==> src/rtl/wbchk_fifo.sv <==
// Trace FIFO: up to NPUSH pushes per cycle packed in ascending lane order, one pop per cycle.
// A push is visible at the head one edge later; a cycle whose pushes do not all fit is dropped whole.
module wbchk_fifo #(
    parameter int W     = 37,
    parameter int DEPTH = 8,
    parameter int NPUSH = 2
) (
    input  logic               clk,
    input  logic               reset,
    input  logic               flush,
    input  logic [NPUSH-1:0]   pushEn,
    input  logic [NPUSH*W-1:0] pushDat,
    output logic               dropped,
    output logic               headVld,
    input  logic               popRdy,
    output logic [W-1:0]       headDat
);
    localparam int PTR_W = $clog2(DEPTH);
    localparam int CNT_W = PTR_W + 1;

    logic [W-1:0]     mem [DEPTH];
    logic [PTR_W-1:0] wrPtr, rdPtr;
    logic [CNT_W-1:0] count, nPush, space;
    logic [PTR_W-1:0] slot [NPUSH];
    logic             pop, accept;

    // Each enabled lane lands after the enabled lanes below it.
    always_comb begin
        nPush = '0;
        for (int p = 0; p < NPUSH; p++) begin
            slot[p] = wrPtr + nPush[PTR_W-1:0];
            nPush   = nPush + CNT_W'(pushEn[p]);
        end
    end

    assign headVld = (count != '0);
    assign headDat = mem[rdPtr];
    assign pop     = headVld && popRdy;
    assign space   = CNT_W'(DEPTH) - count + CNT_W'(pop);
    assign accept  = (nPush <= space);
    assign dropped = (nPush != '0) && !accept;

    always_ff @(posedge clk or negedge reset) begin
        if (!reset) begin
            wrPtr <= '0;
            rdPtr <= '0;
            count <= '0;
        end else if (flush) begin
            wrPtr <= '0;
            rdPtr <= '0;
            count <= '0;
        end else begin
            if (pop)
                rdPtr <= rdPtr + PTR_W'(1);
            if (accept)
                wrPtr <= wrPtr + nPush[PTR_W-1:0];
            count <= count + (accept ? nPush : CNT_W'(0)) - CNT_W'(pop);
        end
    end

    always_ff @(posedge clk) begin
        if (accept && !flush) begin
            for (int p = 0; p < NPUSH; p++)
                if (pushEn[p])
                    mem[slot[p]] <= pushDat[p*W +: W];
        end
    end
endmodule

==> config.mk <==
export PLATFORM = ihp-sg13g2
export DESIGN_NAME = wbchk_fifo
export DESIGN_NICKNAME = d
export VERILOG_FILES = /design/src/rtl/wbchk_fifo.sv
export SDC_FILE = /design/constraint.sdc
export NUM_CORES = 1
export LEC_CHECK = 0
export BUFFER_PORTS_ARGS = -buffer_cell sg13g2_buf_1
export CORE_ASPECT_RATIO = 1.75
export CORE_MARGIN = 20
export CORE_UTILIZATION = 30
export CTS_CLUSTER_DIAMETER = 80
export DETAILED_ROUTE_END_ITERATION = 7
export GPL_TIMING_DRIVEN = 1
export PLACE_DENSITY = 0.47
export SLEW_MARGIN = 20
export SYNTH_ARGS = -nofsm -noshare
export SYNTH_HDL_FRONTEND = slang
export SYNTH_SLANG_ARGS = --single-unit
==> constraint.sdc <==
create_clock -name clk -period 3.05 [get_ports clk]
set_input_delay 0.61 -clock clk [delete_from_list [all_inputs] [get_ports clk]]
set_output_delay 0.61 -clock clk [all_outputs]
set_load 0.01 [all_outputs]
==> ihp-sg13g2_excerpts/config.mk <==
# Some lines of ihp-sg13g2/config.mk
# The design's config.mk overrides what is set with ?=.
export DONT_USE_CELLS += \
sg13g2_lgcp_1 \
sg13g2_sighold \
sg13g2_slgcp_1 \
sg13g2_dfrbp_2
export CORE_MARGIN ?= 17.5
export PLACE_DENSITY ?= 0.65
export MIN_ROUTING_LAYER    ?= Metal2
export MAX_ROUTING_LAYER    ?= Metal5
==> ihp-sg13g2_excerpts/tech.lef <==
# Some lines of ihp-sg13g2/lef/sg13g2_tech.lef
LAYER Metal2
  TYPE ROUTING ;
  DIRECTION VERTICAL ;
  PITCH 0.48 ;
  WIDTH 0.20 ;
END Metal2
LAYER Metal3
  TYPE ROUTING ;
  DIRECTION HORIZONTAL ;
  PITCH 0.42 ;
  WIDTH 0.20 ;
END Metal3
LAYER Metal4
  TYPE ROUTING ;
  DIRECTION VERTICAL ;
  PITCH 0.48 ;
  WIDTH 0.20 ;
END Metal4
LAYER Metal5
  TYPE ROUTING ;
  DIRECTION HORIZONTAL ;
  PITCH 0.42 ;
  WIDTH 0.20 ;
END Metal5
# Some lines of ihp-sg13g2/lef/sg13g2_stdcell.lef
SITE CoreSite
  CLASS CORE ;
  SIZE 0.48 BY 3.78 ;
END CoreSite
==> ihp-sg13g2_excerpts/setRC.tcl <==
# Some lines of ihp-sg13g2/setRC.tcl
# Resistance in kohm and capacitance in pF, per um of wire. Final timing uses extracted values instead.
set_layer_rc -layer Metal2 -resistance 2.53519E-03 -capacitance 1.69121E-04
set_layer_rc -layer Metal3 -resistance 1.54329E-03 -capacitance 1.82832E-04
set_layer_rc -layer Metal4 -resistance 6.31424E-04 -capacitance 1.66454E-04
set_layer_rc -layer Metal5 -resistance 6.84051E-04 -capacitance 8.57431E-05
set_wire_rc -signal -resistance 2.07259E-03 -capacitance 1.73072E-04
set_wire_rc -clock -resistance 2.48603E-03 -capacitance 1.44812E-04
==> ihp-sg13g2_excerpts/cells.lib <==
/* An excerpt, not the whole library; the values are those that the flow read. Cells: for some kinds
   of gate, the type with the most instances after synthesis (run 1). Some cells of the worst setup
   path after synthesis (run 1) are included. Some of that path's arcs have their delay table, with
   only the index points near the path's slews and loads. Further tables are examples, with their
   first few index points only. Everything else is left out. */
/* ihp-sg13g2/lib/sg13g2_stdcell_typ_1p20V_25C.lib */
library (sg13g2_stdcell_typ_1p20V_25C) {
  delay_model : table_lookup;
  capacitive_load_unit (1,pf);
  leakage_power_unit : "1pW";
  time_unit : "1ns";
  voltage_unit : "1V";
  nom_temperature : 25;
  nom_voltage : 1.2;
  operating_conditions (sg13g2_stdcell_typ_1p20V_25C) {
    process : 1;
    temperature : 25;
    voltage : 1.2;
  }
  power_lut_template (POWER_7x7ds1) {
    variable_1 : input_transition_time;
    variable_2 : total_output_net_capacitance;
  }
  lu_table_template (TIMING_DELAY_7x7ds1) {
    variable_1 : input_net_transition;
    variable_2 : total_output_net_capacitance;
  }
  power_lut_template (passive_POWER_7x1ds1) {
    variable_1 : input_transition_time;
  }
  cell (sg13g2_a21oi_2) {
    area : 14.5152;
    pin (Y) {
      direction : "output";
      function : "!((A1*A2)+B1)";
      timing () {
        related_pin : "A2";
        timing_sense : negative_unate;
        timing_type : combinational;
        cell_fall (TIMING_DELAY_7x7ds1) {
          index_1 ("0.0186, 0.0966");
          index_2 ("0.001, 0.0468, 0.078");
          values ( \
            "0.0407251, 0.137925, 0.202065", \
            "0.0687005, 0.175312, 0.239961" \
          );
        }
      }
    }
    pin (A1) {
      direction : "input";
      capacitance : 0.00581304;
      rise_capacitance : 0.00575811;
      fall_capacitance : 0.00586796;
    }
    pin (A2) {
      direction : "input";
      capacitance : 0.00608028;
      rise_capacitance : 0.00617136;
      fall_capacitance : 0.0059892;
    }
    pin (B1) {
      direction : "input";
      capacitance : 0.00564011;
      rise_capacitance : 0.00578165;
      fall_capacitance : 0.00549856;
    }
  }
  cell (sg13g2_and2_1) {
    area : 9.072;
    pin (X) {
      direction : "output";
      function : "(A*B)";
      timing () {
        related_pin : "A";
        timing_sense : positive_unate;
        timing_type : combinational;
        cell_rise (TIMING_DELAY_7x7ds1) {
          index_1 ("0.0186, 0.0966");
          index_2 ("0.001, 0.0234");
          values ( \
            "0.0662975, 0.135082", \
            "0.0984872, 0.168245" \
          );
        }
      }
    }
    pin (A) {
      direction : "input";
      capacitance : 0.00254256;
      rise_capacitance : 0.00254437;
      fall_capacitance : 0.00254074;
    }
    pin (B) {
      direction : "input";
      capacitance : 0.00253612;
      rise_capacitance : 0.0025895;
      fall_capacitance : 0.00248274;
    }
  }
  cell (sg13g2_buf_2) {
    area : 9.072;
    pin (X) {
      direction : "output";
      function : "A";
      timing () {
        related_pin : "A";
        timing_sense : positive_unate;
        timing_type : combinational;
        cell_rise (TIMING_DELAY_7x7ds1) {
          index_1 ("0.0186, 0.0966");
          index_2 ("0.001, 0.0468");
          values ( \
            "0.0560683, 0.126202", \
            "0.0935084, 0.164723" \
          );
        }
      }
    }
    pin (A) {
      direction : "input";
      capacitance : 0.00261926;
      rise_capacitance : 0.002663;
      fall_capacitance : 0.00257552;
    }
  }
  cell (sg13g2_buf_4) {
    area : 14.5152;
    pin (X) {
      direction : "output";
      function : "A";
      timing () {
        related_pin : "A";
        timing_sense : positive_unate;
        timing_type : combinational;
        cell_rise (TIMING_DELAY_7x7ds1) {
          index_1 ("0.0186, 0.0966");
          index_2 ("0.001, 0.0936, 0.156");
          values ( \
            "0.0708627, 0.146472, 0.190494", \
            "0.112562, 0.189354, 0.233147" \
          );
        }
      }
    }
    pin (A) {
      direction : "input";
      capacitance : 0.00370215;
      rise_capacitance : 0.0038592;
      fall_capacitance : 0.00354511;
    }
  }
  cell (sg13g2_dfrbpq_1) {
    area : 48.9888;
    cell_leakage_power : 510.516;
    pin (Q) {
      direction : "output";
      function : "IQ";
    }
    pin (CLK) {
      direction : "input";
      capacitance : 0.00276968;
      rise_capacitance : 0.00296935;
      fall_capacitance : 0.00253673;
      internal_power () {
        rise_power (passive_POWER_7x1ds1) {
          index_1 ("0.0186, 0.0966");
          values ( \
            "0.0110468, 0.0106605" \
          );
        }
      }
    }
    pin (D) {
      direction : "input";
      capacitance : 0.00141962;
      rise_capacitance : 0.00140953;
      fall_capacitance : 0.00142972;
    }
    pin (RESET_B) {
      direction : "input";
      capacitance : 0.00508666;
      rise_capacitance : 0.00509659;
      fall_capacitance : 0.00507838;
    }
    ff (IQ,IQN) {
      clear : "RESET_B'";
      clocked_on : "CLK";
      next_state : "D";
    }
  }
  cell (sg13g2_mux2_1) {
    area : 18.144;
    cell_leakage_power : 246.339;
    pin (X) {
      direction : "output";
      function : "(!S*A0)+(S*A1)";
    }
    pin (A0) {
      direction : "input";
      capacitance : 0.00278055;
      rise_capacitance : 0.00282301;
      fall_capacitance : 0.00273808;
    }
    pin (A1) {
      direction : "input";
      capacitance : 0.00288461;
      rise_capacitance : 0.0029269;
      fall_capacitance : 0.00284232;
    }
    pin (S) {
      direction : "input";
      capacitance : 0.00505031;
      rise_capacitance : 0.00509659;
      fall_capacitance : 0.00500403;
    }
  }
  cell (sg13g2_nand2_1) {
    area : 7.2576;
    cell_leakage_power : 81.2456;
    pin (Y) {
      direction : "output";
      function : "!(A*B)";
    }
    pin (A) {
      direction : "input";
      capacitance : 0.00288593;
      rise_capacitance : 0.00292764;
      fall_capacitance : 0.00284422;
    }
    pin (B) {
      direction : "input";
      capacitance : 0.00297812;
      rise_capacitance : 0.00309603;
      fall_capacitance : 0.0028602;
    }
  }
  cell (sg13g2_nor4_2) {
    area : 21.7728;
    pin (Y) {
      direction : "output";
      function : "!(A+B+C+D)";
      timing () {
        related_pin : "B";
        timing_sense : negative_unate;
        timing_type : combinational;
        cell_rise (TIMING_DELAY_7x7ds1) {
          index_1 ("0.0186, 0.0966, 0.174");
          index_2 ("0.001, 0.0468");
          values ( \
            "0.106402, 0.381209", \
            "0.131772, 0.407908", \
            "0.148284, 0.429142" \
          );
        }
      }
    }
    pin (A) {
      direction : "input";
      capacitance : 0.00575888;
      rise_capacitance : 0.00569235;
      fall_capacitance : 0.0058254;
    }
    pin (B) {
      direction : "input";
      capacitance : 0.00571716;
      rise_capacitance : 0.00569981;
      fall_capacitance : 0.0057345;
    }
    pin (C) {
      direction : "input";
      capacitance : 0.00567206;
      rise_capacitance : 0.00570015;
      fall_capacitance : 0.00564397;
    }
    pin (D) {
      direction : "input";
      capacitance : 0.00553397;
      rise_capacitance : 0.00571868;
      fall_capacitance : 0.00534926;
    }
  }
  cell (sg13g2_o21ai_1) {
    area : 9.072;
    cell_leakage_power : 126.64;
    pin (Y) {
      direction : "output";
      function : "!((A1+A2)*B1)";
      internal_power () {
        related_pin : "B1";
        rise_power (POWER_7x7ds1) {
          index_1 ("0.0186, 0.0966, 0.174");
          index_2 ("0.001, 0.0234, 0.039");
          values ( \
            "0.00172614, 0.00224959, 0.00224182", \
            "0.00156982, 0.00200902, 0.00204874", \
            "0.00172095, 0.00186158, 0.00200056" \
          );
        }
      }
    }
    pin (A1) {
      direction : "input";
      capacitance : 0.00337155;
      rise_capacitance : 0.00346418;
      fall_capacitance : 0.00327892;
    }
    pin (A2) {
      direction : "input";
      capacitance : 0.0033406;
      rise_capacitance : 0.00352754;
      fall_capacitance : 0.00315366;
    }
    pin (B1) {
      direction : "input";
      capacitance : 0.00320963;
      rise_capacitance : 0.00329962;
      fall_capacitance : 0.00311964;
    }
  }
}
# --- Word-level counts from Yosys, hierarchy flattened ---
# Memory sizes are Yosys's and may differ from the RTL's.
# Cells that the tools add are included.
classes:
  n_addsub: 8
  order_cmp: 1
  n_mux: 12
  n_reduce_logical: 9
ops:
  columns: ["cell", "count"]
  rows:
  - ["$mux W3", 4]
  - ["$reduce_bool A4 Y1", 2]
  - ["$mux W1", 6]
  - ["$add A4 B1 Y4", 1]
  - ["$add A4 B2 Y4", 1]
  - ["$le A2 B4 Y1", 1]
  - ["$mux W4", 1]
  - ["$reduce_bool A2 Y1", 2]
  - ["$sub A4 B1 Y4", 1]
  - ["$sub A4 B4 Y4 const A", 1]
  - ["$add A3 B1 Y3", 1]
  - ["$add A3 B1 Y3 const B", 1]
  - ["$add A3 B2 Y3", 1]
  - ["$logic_and A1 B1 Y1", 3]
  - ["$add A1 B1 Y2", 1]
  - ["$logic_not A1 Y1", 2]
  - ["$mux W2", 1]
word_totals:
  reg_bits: 10
  mem_bits_rw: 296
  inputBits: 80
  output_inout_bits: 39
  word_cells: 34
  memories: 1
mem_list:
  columns: ["name", "words", "width", "read_ports", "rd_clocked_by_memory_dff", "wr", "line_no", "source"]
  rows:
  - ["mem", 8, 37, 1, 0, 2, "21", "logic [W-1:0] mem [DEPTH];"]

# --- Depth between registers and ports, before layout ---
# Gate-level depths: netlist (run 1).
logic_depth:
  ltp_word: 8
  ltp_mapped: 12
  ltp_nobuf: 6

# --- Worst setup path after synthesis (run 1) ---
# No wires, ideal clock.
synth_path:
  path_type: "input port to output port"
  from: "in pushEn[0]"
  to: "out dropped"
  arrival_time_ns: 1.325
  required_time_ns: 2.440
  setup_slack_ns: 1.115
  path_stages: 7
  path_buffers: 4
  cell_sequence: "buf_2 and2_1 buf_4 a21oi_2 nor4_2 buf_8 buf_4"
synth_between:
  elab_chain_len: 4
  elab_cells_between_ends: 5
  cone_classes: "add/sub (1); order compare (1); reduce/logical (3)"
synth_rtl:
  columns: ["element", "line_no", "source"]
  rows:
  - ["start: declaration", "11", "input logic [NPUSH-1:0] pushEn,"]
  - ["$add A1 B1 Y2 *", "32", "nPush = nPush + CNT_W'(pushEn[p]);"]
  - ["$le A2 B4 Y1", "40", "assign accept = (nPush <= space);"]
  - ["$logic_not A1 Y1", "41", "assign dropped = (nPush != '0) && !accept;"]
  - ["$logic_and A1 B1 Y1 *", "41", null]
  - ["end: declaration", "13", "output logic dropped,"]
# Mark *: on every way between the ends. The rest lies on a longest branch, timed or not.

# --- Use of the excerpt's cells after synthesis (run 1) ---
synth_cell_usage:
  columns: ["lib_cell", "count", "total_area_um2"]
  rows:
  - ["o21ai_1", 378, 3429.2]
  - ["dfrbpq_1", 306, 14990.6]
  - ["mux2_1", 187, 3392.9]
  - ["nand2_1", 154, 1117.7]
  - ["buf_4", 42, 609.6]
  - ["buf_2", 17, 154.2]
  - ["nor4_2", 11, 239.5]
  - ["and2_1", 3, 27.2]
  - ["a21oi_2", 1, 14.5]
  - ["other types (24)", 513, 7383.5]
  - ["total", 1612, 31359.0]

# --- Slew, load and delay along the worst setup path after synthesis (run 1) ---
# No wires, ideal clock.
synth_path_start:
  path_type: "input port to output port"
  input_arrival_ns: 0.6100
synth_path_arcs:
  columns: ["lib_cell", "pins", "edge_in_out", "in_slew_ns", "fanout", "output_load_pF", "cell_delay_ns", "out_arrival_ns"]
  rows:
  - ["buf_2", "A -> X", "rise -> rise", 0.0000, 4, 0.0111, 0.0626, 0.6726]
  - ["and2_1", "A -> X", "rise -> rise", 0.0339, 1, 0.0039, 0.0814, 0.7540]
  - ["buf_4", "A -> X", "rise -> rise", 0.0303, 8, 0.0275, 0.0988, 0.8528]
  - ["a21oi_2", "A2 -> Y", "rise -> fall", 0.0447, 2, 0.0082, 0.0659, 0.9187]
  - ["nor4_2", "B -> Y", "fall -> rise", 0.0522, 1, 0.0087, 0.1637, 1.0824]
  - ["buf_8", "A -> X", "rise -> rise", 0.1376, 9, 0.0556, 0.1287, 1.2111]
  - ["buf_4", "A -> X", "rise -> rise", 0.0454, 10, 0.0357, 0.1137, 1.3248]
synth_capture:
  arrival_time_ns: 1.3248
  required_time_ns: 2.4400
  setup_slack_ns: 1.1152

==> results of run 1 <==
==> per-layer routing <==
layer	up-vias	share of wire [%]	routed length, µm
Metal5	-	0.015	12
Metal4	2	3.0	2410
Metal3	325	41	32700
Metal2	6265	56	44300
Metal1	6578	-	-
==> final timing paths <==
path / from / to / slack [ns] / cells after the start
min in group asynchronous: reset / count[0] / 0.53 / 1
worst min register to register: mem[3][35] / mem[3][35] / 0.28 / 2
worst max-delay path: pushEn[0] / mem[1][32] / 0.62 / 11
worst min-delay path: mem[3][35] / mem[3][35] / 0.28 / 2
worst max register to register: count[0] / mem[5][13] / 0.75 / 10
max in group asynchronous: reset / rdPtr[0] / 2.23 / 2
==> critical path: cells and delay by family <==
family | cells | cell delay (ns)
simple gates | 4 | 0.77
compound gates | 2 | 0.23
buf+inv | 5 | 0.93
==> kinds of logic (layout without fill, tap and decap cells) <==
family	after synthesis	after routing	share of synthesized area, %
AO/OA/AOI/OAI	470	470	14.1
buffers and inverters	295	438	10.2
multiplexers	261	261	19.8
AND/OR/NAND/NOR	270	270	7.68
flip-flops	306	306	47.8
other	1	296	0.0231
XOR/XNOR	9	9	0.417
==> placed cells by master, fill, tap and decap left out, types with 5 or more instances in the layout <==
cell type / instances
a22oi_1: 78
nor4_2: 11
nor2_1: 18
buf_16: 49
nor2b_1: 6
nand2_1: 154
buf_8: 5
tiehi: 296
buf_4: 8
mux4_1: 74
o21ai_1: 378
or2_1: 7
inv_1: 82
xnor2_1: 7
nor2_2: 37
buf_1: 253
nand2b_1: 11
a21oi_1: 10
buf_2: 41
nor3_1: 5
dfrbpq_1: 306
mux2_1: 187
==> layout make-up <==
class                           instances  area, µm²  area share, %
Timing Repair Buffer                  306       2420           6.83
Clock buffer                           50       2250           6.34
Inverter                               79        430           1.21
Tie cell                              296       2150           6.06
Multi-Input combinational cell       1010      13200           37.2
Clock inverter                          3       16.3         0.0461
Sequential cell                       306      15000           42.3
==> power groups by stage <==
| stage | clock (mW) | sequential, mW | combinational (mW) |
|---|---|---|---|
| 5_1_grt | 3.82 | 8.65 | 3.49 |
| 3_5_place_dp | 0 | 8.57 | 3.17 |
| 6_report | 3.63 | 8.50 | 3.13 |
| 3_3_place_gp | 0 | 8.54 | 3.14 |
| 2_1_floorplan | 0 | 8.22 | 2.43 |
| 4_1_cts | 3.68 | 8.53 | 3.19 |
==> state kept, by name, indices dropped and copies added, names as in the netlist <==
register / cells
mem: 296
count: 4
rdPtr: 3
wrPtr: 3
==> stage by stage <==
step                      cell area [µm²]  util [%]  setup WS, ns
final                               35400      34.3         0.620
after global placement              33200      32.1         0.410
after detailed placement            33200      32.1         0.362
after floorplan                     33500         -          1.12
after CTS                           35400      34.3         0.528
after global routing                35400      34.3         0.453
==> metrics.txt, run 1 <==
status finished clean; CP most frequent cell buf_1; drt via density 6.42; unrepaired setup endpoints after global routing no; Worst setup SP type primary input; Clk network pwr share between 20% and 30%; FMAX roughly 0.41 GHz; slowest stage delay, CP around 0.25 ns; placer congestion estimate between 0.4 and 0.5; Die Y approximately 470 µm; LEAKAGE roughly 4400 nW; clk sink count roughly 310; worst vdd ir 6.04 mV; switching portion of total power between 20% and 30%; Synth Area per Inst 19.5 µm²; post-synth top area share 47.8%; Metal3 Use GR 11.4%; synthesized area roughly 31000 µm²; Port Buffers approximately 120; Switch Pwr approximately 3.5 mW; Power Density around 430 nW/µm²; Clock Skew 0.0108 ns; DP Cell Count roughly 2000; Max FO, Critical Path 8; fillcell total about 6700; per-cell routed wire length between 30 and 40 µm; GR Overflow Total 0; final WL just under 80 mm; DR iter-0 viols 724; max-fanout violation count 0; Setup Crit Path Kind primary input to register; post-synthesis sequential element count 306; top cells by area, synth dfrbpq_1 48%, o21ai_1 11%, mux2_1 11%, mux4_1 9.0%, buf_8 3.8%; TritonCTS clock tree built; most heavily used metal layer in global routing Metal2; PostCTS Resize Cnt 0; Cell Rows between 100 and 150; final setup TNS 0 ns; GR Layer Usage Metal2 roughly 20%; post-synthesis sequential area ratio a little under half; total CTS buffers between 40 and 50; hold_buf cts 0; drc violations 0; Antenna Cells 0; most common cell in the netlist o21ai_1; Starting Density 30.4%; CTS Buffer Depth 3; most frequent cells after synthesis 378 x o21ai_1, 306 x dfrbpq_1, 187 x mux2_1, 154 x nand2_1, 106 x buf_1; CTS root buf buf_16; Power Total 15.3 mW; Int Pwr roughly 12 mW; setup bufs post-CTS 0; TAP cells 0; Synth area leader dfrbpq_1; cells after synthesis between 1500 and 2000; Worst Path Arrival approximately 2.6 ns; sequential share of power between 50% and 60%; Die W 284 µm; total iterations of the first detailed-routing run 5; relative slew slack around 78%; die area 133000 µm²; Ys Warns 1; Final Hold Vio Count 0; Hold Slack ~0.28 ns; Worst EP required about 3.2 ns; Worst Hold Class register to register; Finished Layout Cells 2050; vias approximately 13000; Worst-path clk slew roughly 0.020 ns; max-slew violations 0; Gate power share 20.5%; critical path capture point type register; Clock Latency Late Sink ~0.28 ns; antenna violations before repair 1; nets 2127; crit path time final about 2.4 ns; Total GRT Usage just under 8%; Final Cycle Share between 70% and 80%; top_reg_cell synth dfrbpq_1; Area growth syn-to-layout 13.0%; worst path cell trace buf_1 > and2_1 > a21oi_2 > nor4_2 > buf_4 > buf_1 > or3_1 > buf_4 > buf_1 > nor2_2 > o21ai_1; vias in the first global route around 14000; core area around 100000 µm²; CP max-delay cell nor4_2; share of post-route cells with drive strength above 1 under 10%; Post-DP HPWL just over 60 mm; final setup vio count 0; H-tree lvl count 3; first-pass GRT wire length approximately 110 mm; Max Cap Violations 0; ANT nets after route 0; IO Count 119; largest net degree at the start of global routing 9; grt Metal4 use less than 1%; Cell variety after synth 33; worst-margin pin slew 0.546 ns
Power figures use the tool's default switching activity.
==> run 2: changes to the inputs <==
Settings changed: PLACE_DENSITY 0.47 to 0.48.
Clock period 3.05 ns to 2.2 ns, I/O delays scaled along.
==> run 2 against run 1 <==
Net effect: via count increased by 0.97%; global-route usage increased by 0.057 points; final area increased by 2.6%; clock-buffer cell count unchanged; setup slack got worse by 0.46 ns; final cell count increased by 1.6%; largest cell class unchanged; critical path depth unchanged; flip-flop and latch count unchanged; combinational power increased by 43%.
==> metrics.txt, run 2 (synthesized netlist as in run 1, its figures left out) <==
DR iter-0 viols between 700 and 800; final WL 79.7 mm; hold_buf cts 0; Area growth syn-to-layout 15.9%; Register Area 15000 µm²; worst r2r path cells 10; crit path time final 2.04 ns; Worst-path clk slew ~0.030 ns; placer congestion estimate 0.497; share of post-route cells with drive strength above 1 10.9%; worst r2r dst mem[3][9]; GR Overflow Total 0; IO Count roughly 120; Final Hold Vio Count 0; Worst Hold Class register to register; Die W around 280 µm; fillcell total between 6000 and 7000; final setup vio count 0; drt via density roughly 6.4; Post-DP HPWL between 60 and 70 mm; drc violations 0; Clock Skew 0.00712 ns; crit path from pushEn[0]; Critical Path Sink mem[3][9]; CTS Buffer Depth 3; Port Buffers ~120; LEAKAGE roughly 4400 nW; GR Layer Usage Metal2 a little over a fifth; first-pass GRT wire length between 100 and 150 mm; TritonCTS clock tree built; status finished clean; max-slew violations 0; Worst Path Arrival about 2.2 ns; Hold Slack between 0.2 and 0.3 ns; Final Cycle Share around 93%; reg2reg setup slack about 0.19 ns; nets around 2200; most frequent cells in the layout 378 x o21ai_1, 306 x dfrbpq_1, 296 x tiehi; max-fanout violation count 0; CTS root buf buf_16; final setup margin roughly 0.16 ns; Worst EP required between 2 and 2.5 ns; die area 133000 µm²; commonest non-fill, non-tap cell in the layout o21ai_1; Finished Core Util a little over a third; Total GRT Usage under 10%; Max FO, Critical Path 8; ANT nets after route 0; TAP cells 0; multi-input logic area between 10000 and 15000 µm²; total CTS buffers 48; Cell Rows ~110; FMAX between 0.4 and 0.5 GHz; Antenna Cells 0; Die Y roughly 470 µm; most heavily used metal layer in global routing Metal2; Max Cap Violations 0; worst-margin pin slew around 0.47 ns; unrepaired setup endpoints after global routing no; final setup TNS 0 ns; Worst setup SP type primary input; dpl ws -0.261 ns; clk sink count slightly above 300; worst vdd ir between 10 and 15 mV; per-cell routed wire length around 38 µm; max reg flops between 200 and 300; largest net degree at the start of global routing 9; Metal3 Use GR 10.9%; Starting Density a little under a third; grt Metal4 use less than 1%; total iterations of the first detailed-routing run 4; Power Density around 590 nW/µm²; vias ~13000; Critical R2R Launch count[1]; core area 103000 µm²; Setup Crit Path Kind primary input to register; vias in the first global route approximately 14000; H-tree lvl count 3; critical path capture point type register; Power Total 21.4 mW; relative slew slack 81.2%; Clock Latency Late Sink about 0.28 ns; antenna violations before repair 0
run 2: report_power, final:
group / switching [mW] / internal, mW
registers: 0.963 / 10.9
logic: 2.16 / 2.32
clock network: 1.80 / 3.31
total: 4.91 / 16.5
run 2: area by class of cell:
type | count | area share, %
clock inverter | 1 | 0.0150
clock buffer | 50 | 6.24
timing repair buffer | 341 | 9.12
sequential | 306 | 41.2
multi-input combinational | 1010 | 36.3
inverter | 79 | 1.18
tie | 296 | 5.91
run 2: routing by layer:
| layer | wire length [µm] | up-vias |
|---|---|---|
| Metal1 | - | 6644 |
| Metal2 | 45500 | 6323 |
| Metal5 | 17 | - |
| Metal4 | 2540 | 4 |
| Metal3 | 31600 | 327 |
run 2: worst max-delay path, stage by stage:
cell and delay (ns):
buf_1 0.09, buf_1 0.11, and2_1 0.12, a21oi_2 0.08, nor4_2 0.22, buf_1 0.18
buf_1 0.19, or4_1 0.36, buf_2 0.24, nand2_1 0.08, o21ai_1 0.05
run 2: worst min-delay path by stage:
stage	from	to	slack, ns	depth (start not counted)
final	mem[7][28]	mem[7][28]	0.28	2
after global routing	mem[5][27]	mem[5][27]	0.29	2
after CTS	mem[5][27]	mem[5][27]	0.28	2
after detailed placement	mem[5][27]	mem[5][27]	0.28	2
after global placement	mem[3][35]	mem[3][35]	0.27	2
after floorplan	mem[3][27]	mem[3][27]	0.26	2
run 2: stage by stage:
step | instance area [µm²] | std cells
floorplan | 33500 | 1907
global placement | 34000 | 2025
detailed placement | 34000 | 2025
CTS | 36200 | 2076
global route | 36400 | 2083
finish | 36400 | 2083
run 2: timing repair:
action                                  4_1_cts  5_1_grt
gates resized for setup                       0        4
hold endpoints to repair                      0        0
setup buffers                                 0        7
endpoints found under the setup margin        0      135
==> run 3: changes to the inputs <==
Settings changed: PLACE_DENSITY 0.48 to 0.47.
Clock period 2.2 ns to 2.4 ns, I/O delays scaled along.
==> run 3 against run 2 <==
Net effect: combinational power shrank 9.8%; sequential power shrank 8%; clock skew shrank 0.00071 ns; clock-buffer cell count is the same; global-route usage shrank 0.10 points; critical path depth shrank 6; first-iteration DRC count shrank 5.8%; total power shrank 9.3%; clock power shrank 9.8%; critical path type is now register to primary output; largest cell class unchanged; highest routed layer unchanged.
==> metrics.txt, run 3 (synthesized netlist as in run 1, its figures left out) <==
Final Cycle Share between 80% and 90%; Worst EP required around 1.9 ns; max-slew violations 0; CTS root buf buf_16; Metal4 wire length between 2 and 2.5 mm; TritonCTS clock tree built; Final Hold Vio Count 0; LEAKAGE between 4000 and 5000 nW; fillcell total 6588; die area roughly 130000 µm²; Power Density approximately 540 nW/µm²; total CTS buffers between 40 and 50; commonest non-fill, non-tap cell in the layout o21ai_1; H-tree lvl count 3; worst-margin pin slew about 0.46 ns; status finished clean; Port Buffers ~120; DR iter-0 viols 660; TAP cells 0; crit path time final around 2.1 ns; Post-DP HPWL 60.9 mm; Power Total roughly 19 mW; Area growth syn-to-layout 14.6%; Max FO, Critical Path 8; final WL 78.6 mm; final setup TNS 0 ns; DRT Metal2 WL around 43 mm; hold_buf cts 0; Clock Latency Late Sink about 0.28 ns; max reg flops 296; per-cell routed wire length about 38 µm; Starting Density a little under a third; WL Metal3 33.1 mm; dpl ws approximately 0.11 ns; first-pass GRT wire length roughly 110 mm; Cell Rows 112; DR top layer Metal5; Max Cap Violations 0; Setup Crit Path Kind register to primary output; max-fanout violation count 0; unrepaired setup endpoints after global routing no; Clock Skew 0.00642 ns; critical path capture point type primary output; Antenna Cells 0; FMAX 0.471 GHz; GR Overflow Total 0; drc violations 0; largest net degree at the start of global routing 9; total iterations of the first detailed-routing run 4; Total GRT Usage under 10%; core area between 100000 and 150000 µm²; drt via density roughly 6.3; share of post-route cells with drive strength above 1 a little over a tenth; final setup vio count 0; vias between 10000 and 15000; vias in the first global route between 10000 and 15000; ANT nets after route 0; IO Count 119; relative slew slack approximately four fifths; most frequent cells in the layout 378 x o21ai_1, 306 x dfrbpq_1, 296 x tiehi; antenna violations before repair 0; CTS Buffer Depth 3; Worst-path clk slew roughly 0.030 ns; clk sink count around 310; worst vdd ir ~6.0 mV; nets around 2200; Worst Hold Class register to register; final setup margin 0.279 ns; Worst setup SP type register; Die W 284 µm; placer congestion estimate roughly 0.50; setup bufs post-CTS 0; Worst Path Arrival about 1.6 ns; Die Y between 400 and 500 µm; PostCTS Resize Cnt 0
[run 3: power by group]
group	switching (mW)	internal, mW
registers	0.813	9.95
clock network	1.60	3.00
logic	1.97	2.07
[run 3: cell type report]
cell class                 instances  area (µm²)  share of cell area (%)
sequential                       306       15000                    41.7
clock inverter                     2        12.7                  0.0353
tie                              296        2150                    5.98
timing repair buffer             330        2940                    8.18
multi-input combinational       1010       13200                    36.7
inverter                          79         430                    1.20
clock buffer                      50        2250                    6.25
[run 3: metrics by stage]
stage,cell area [µm²],util (%),hold slack (ns),cells
2_1_floorplan,33500,-,0.262,1907
3_5_place_dp,33700,32.6,0.278,2021
4_1_cts,35900,34.8,0.284,2073
3_3_place_gp,33700,32.6,0.272,2021
6_report,35900,34.8,0.280,2073
5_1_grt,35900,34.8,0.292,2073
[run 3: final timing paths]
| kind | startpoint | endpoint | slack, ns | cells past startpoint |
|---|---|---|---|---|
| max in group asynchronous | reset | rdPtr[2] | 1.68 | 2 |
| worst min-delay path | mem[5][15] | mem[5][15] | 0.28 | 2 |
| min in group asynchronous | reset | count[0] | 0.41 | 1 |
| worst min register to register | mem[5][15] | mem[5][15] | 0.28 | 2 |
| worst max-delay path | rdPtr[0] | headDat[3] | 0.28 | 5 |
| worst max register to register | count[0] | mem[0][14] | 0.30 | 10 |
[run 3: routing by layer]
layer	track usage, %	up-vias
Metal4	0.211	2
Metal2	20.0	6177
Metal5	0	-
Metal1	-	6627
Metal3	11.6	308
[run 3: worst max-delay path: stages, from the launching register on]
cell	delay [ns]
dfrbpq_1	0.37
buf_1	0.35
buf_8	0.18
mux4_1	0.23
mux2_1	0.13
buf_1	0.10
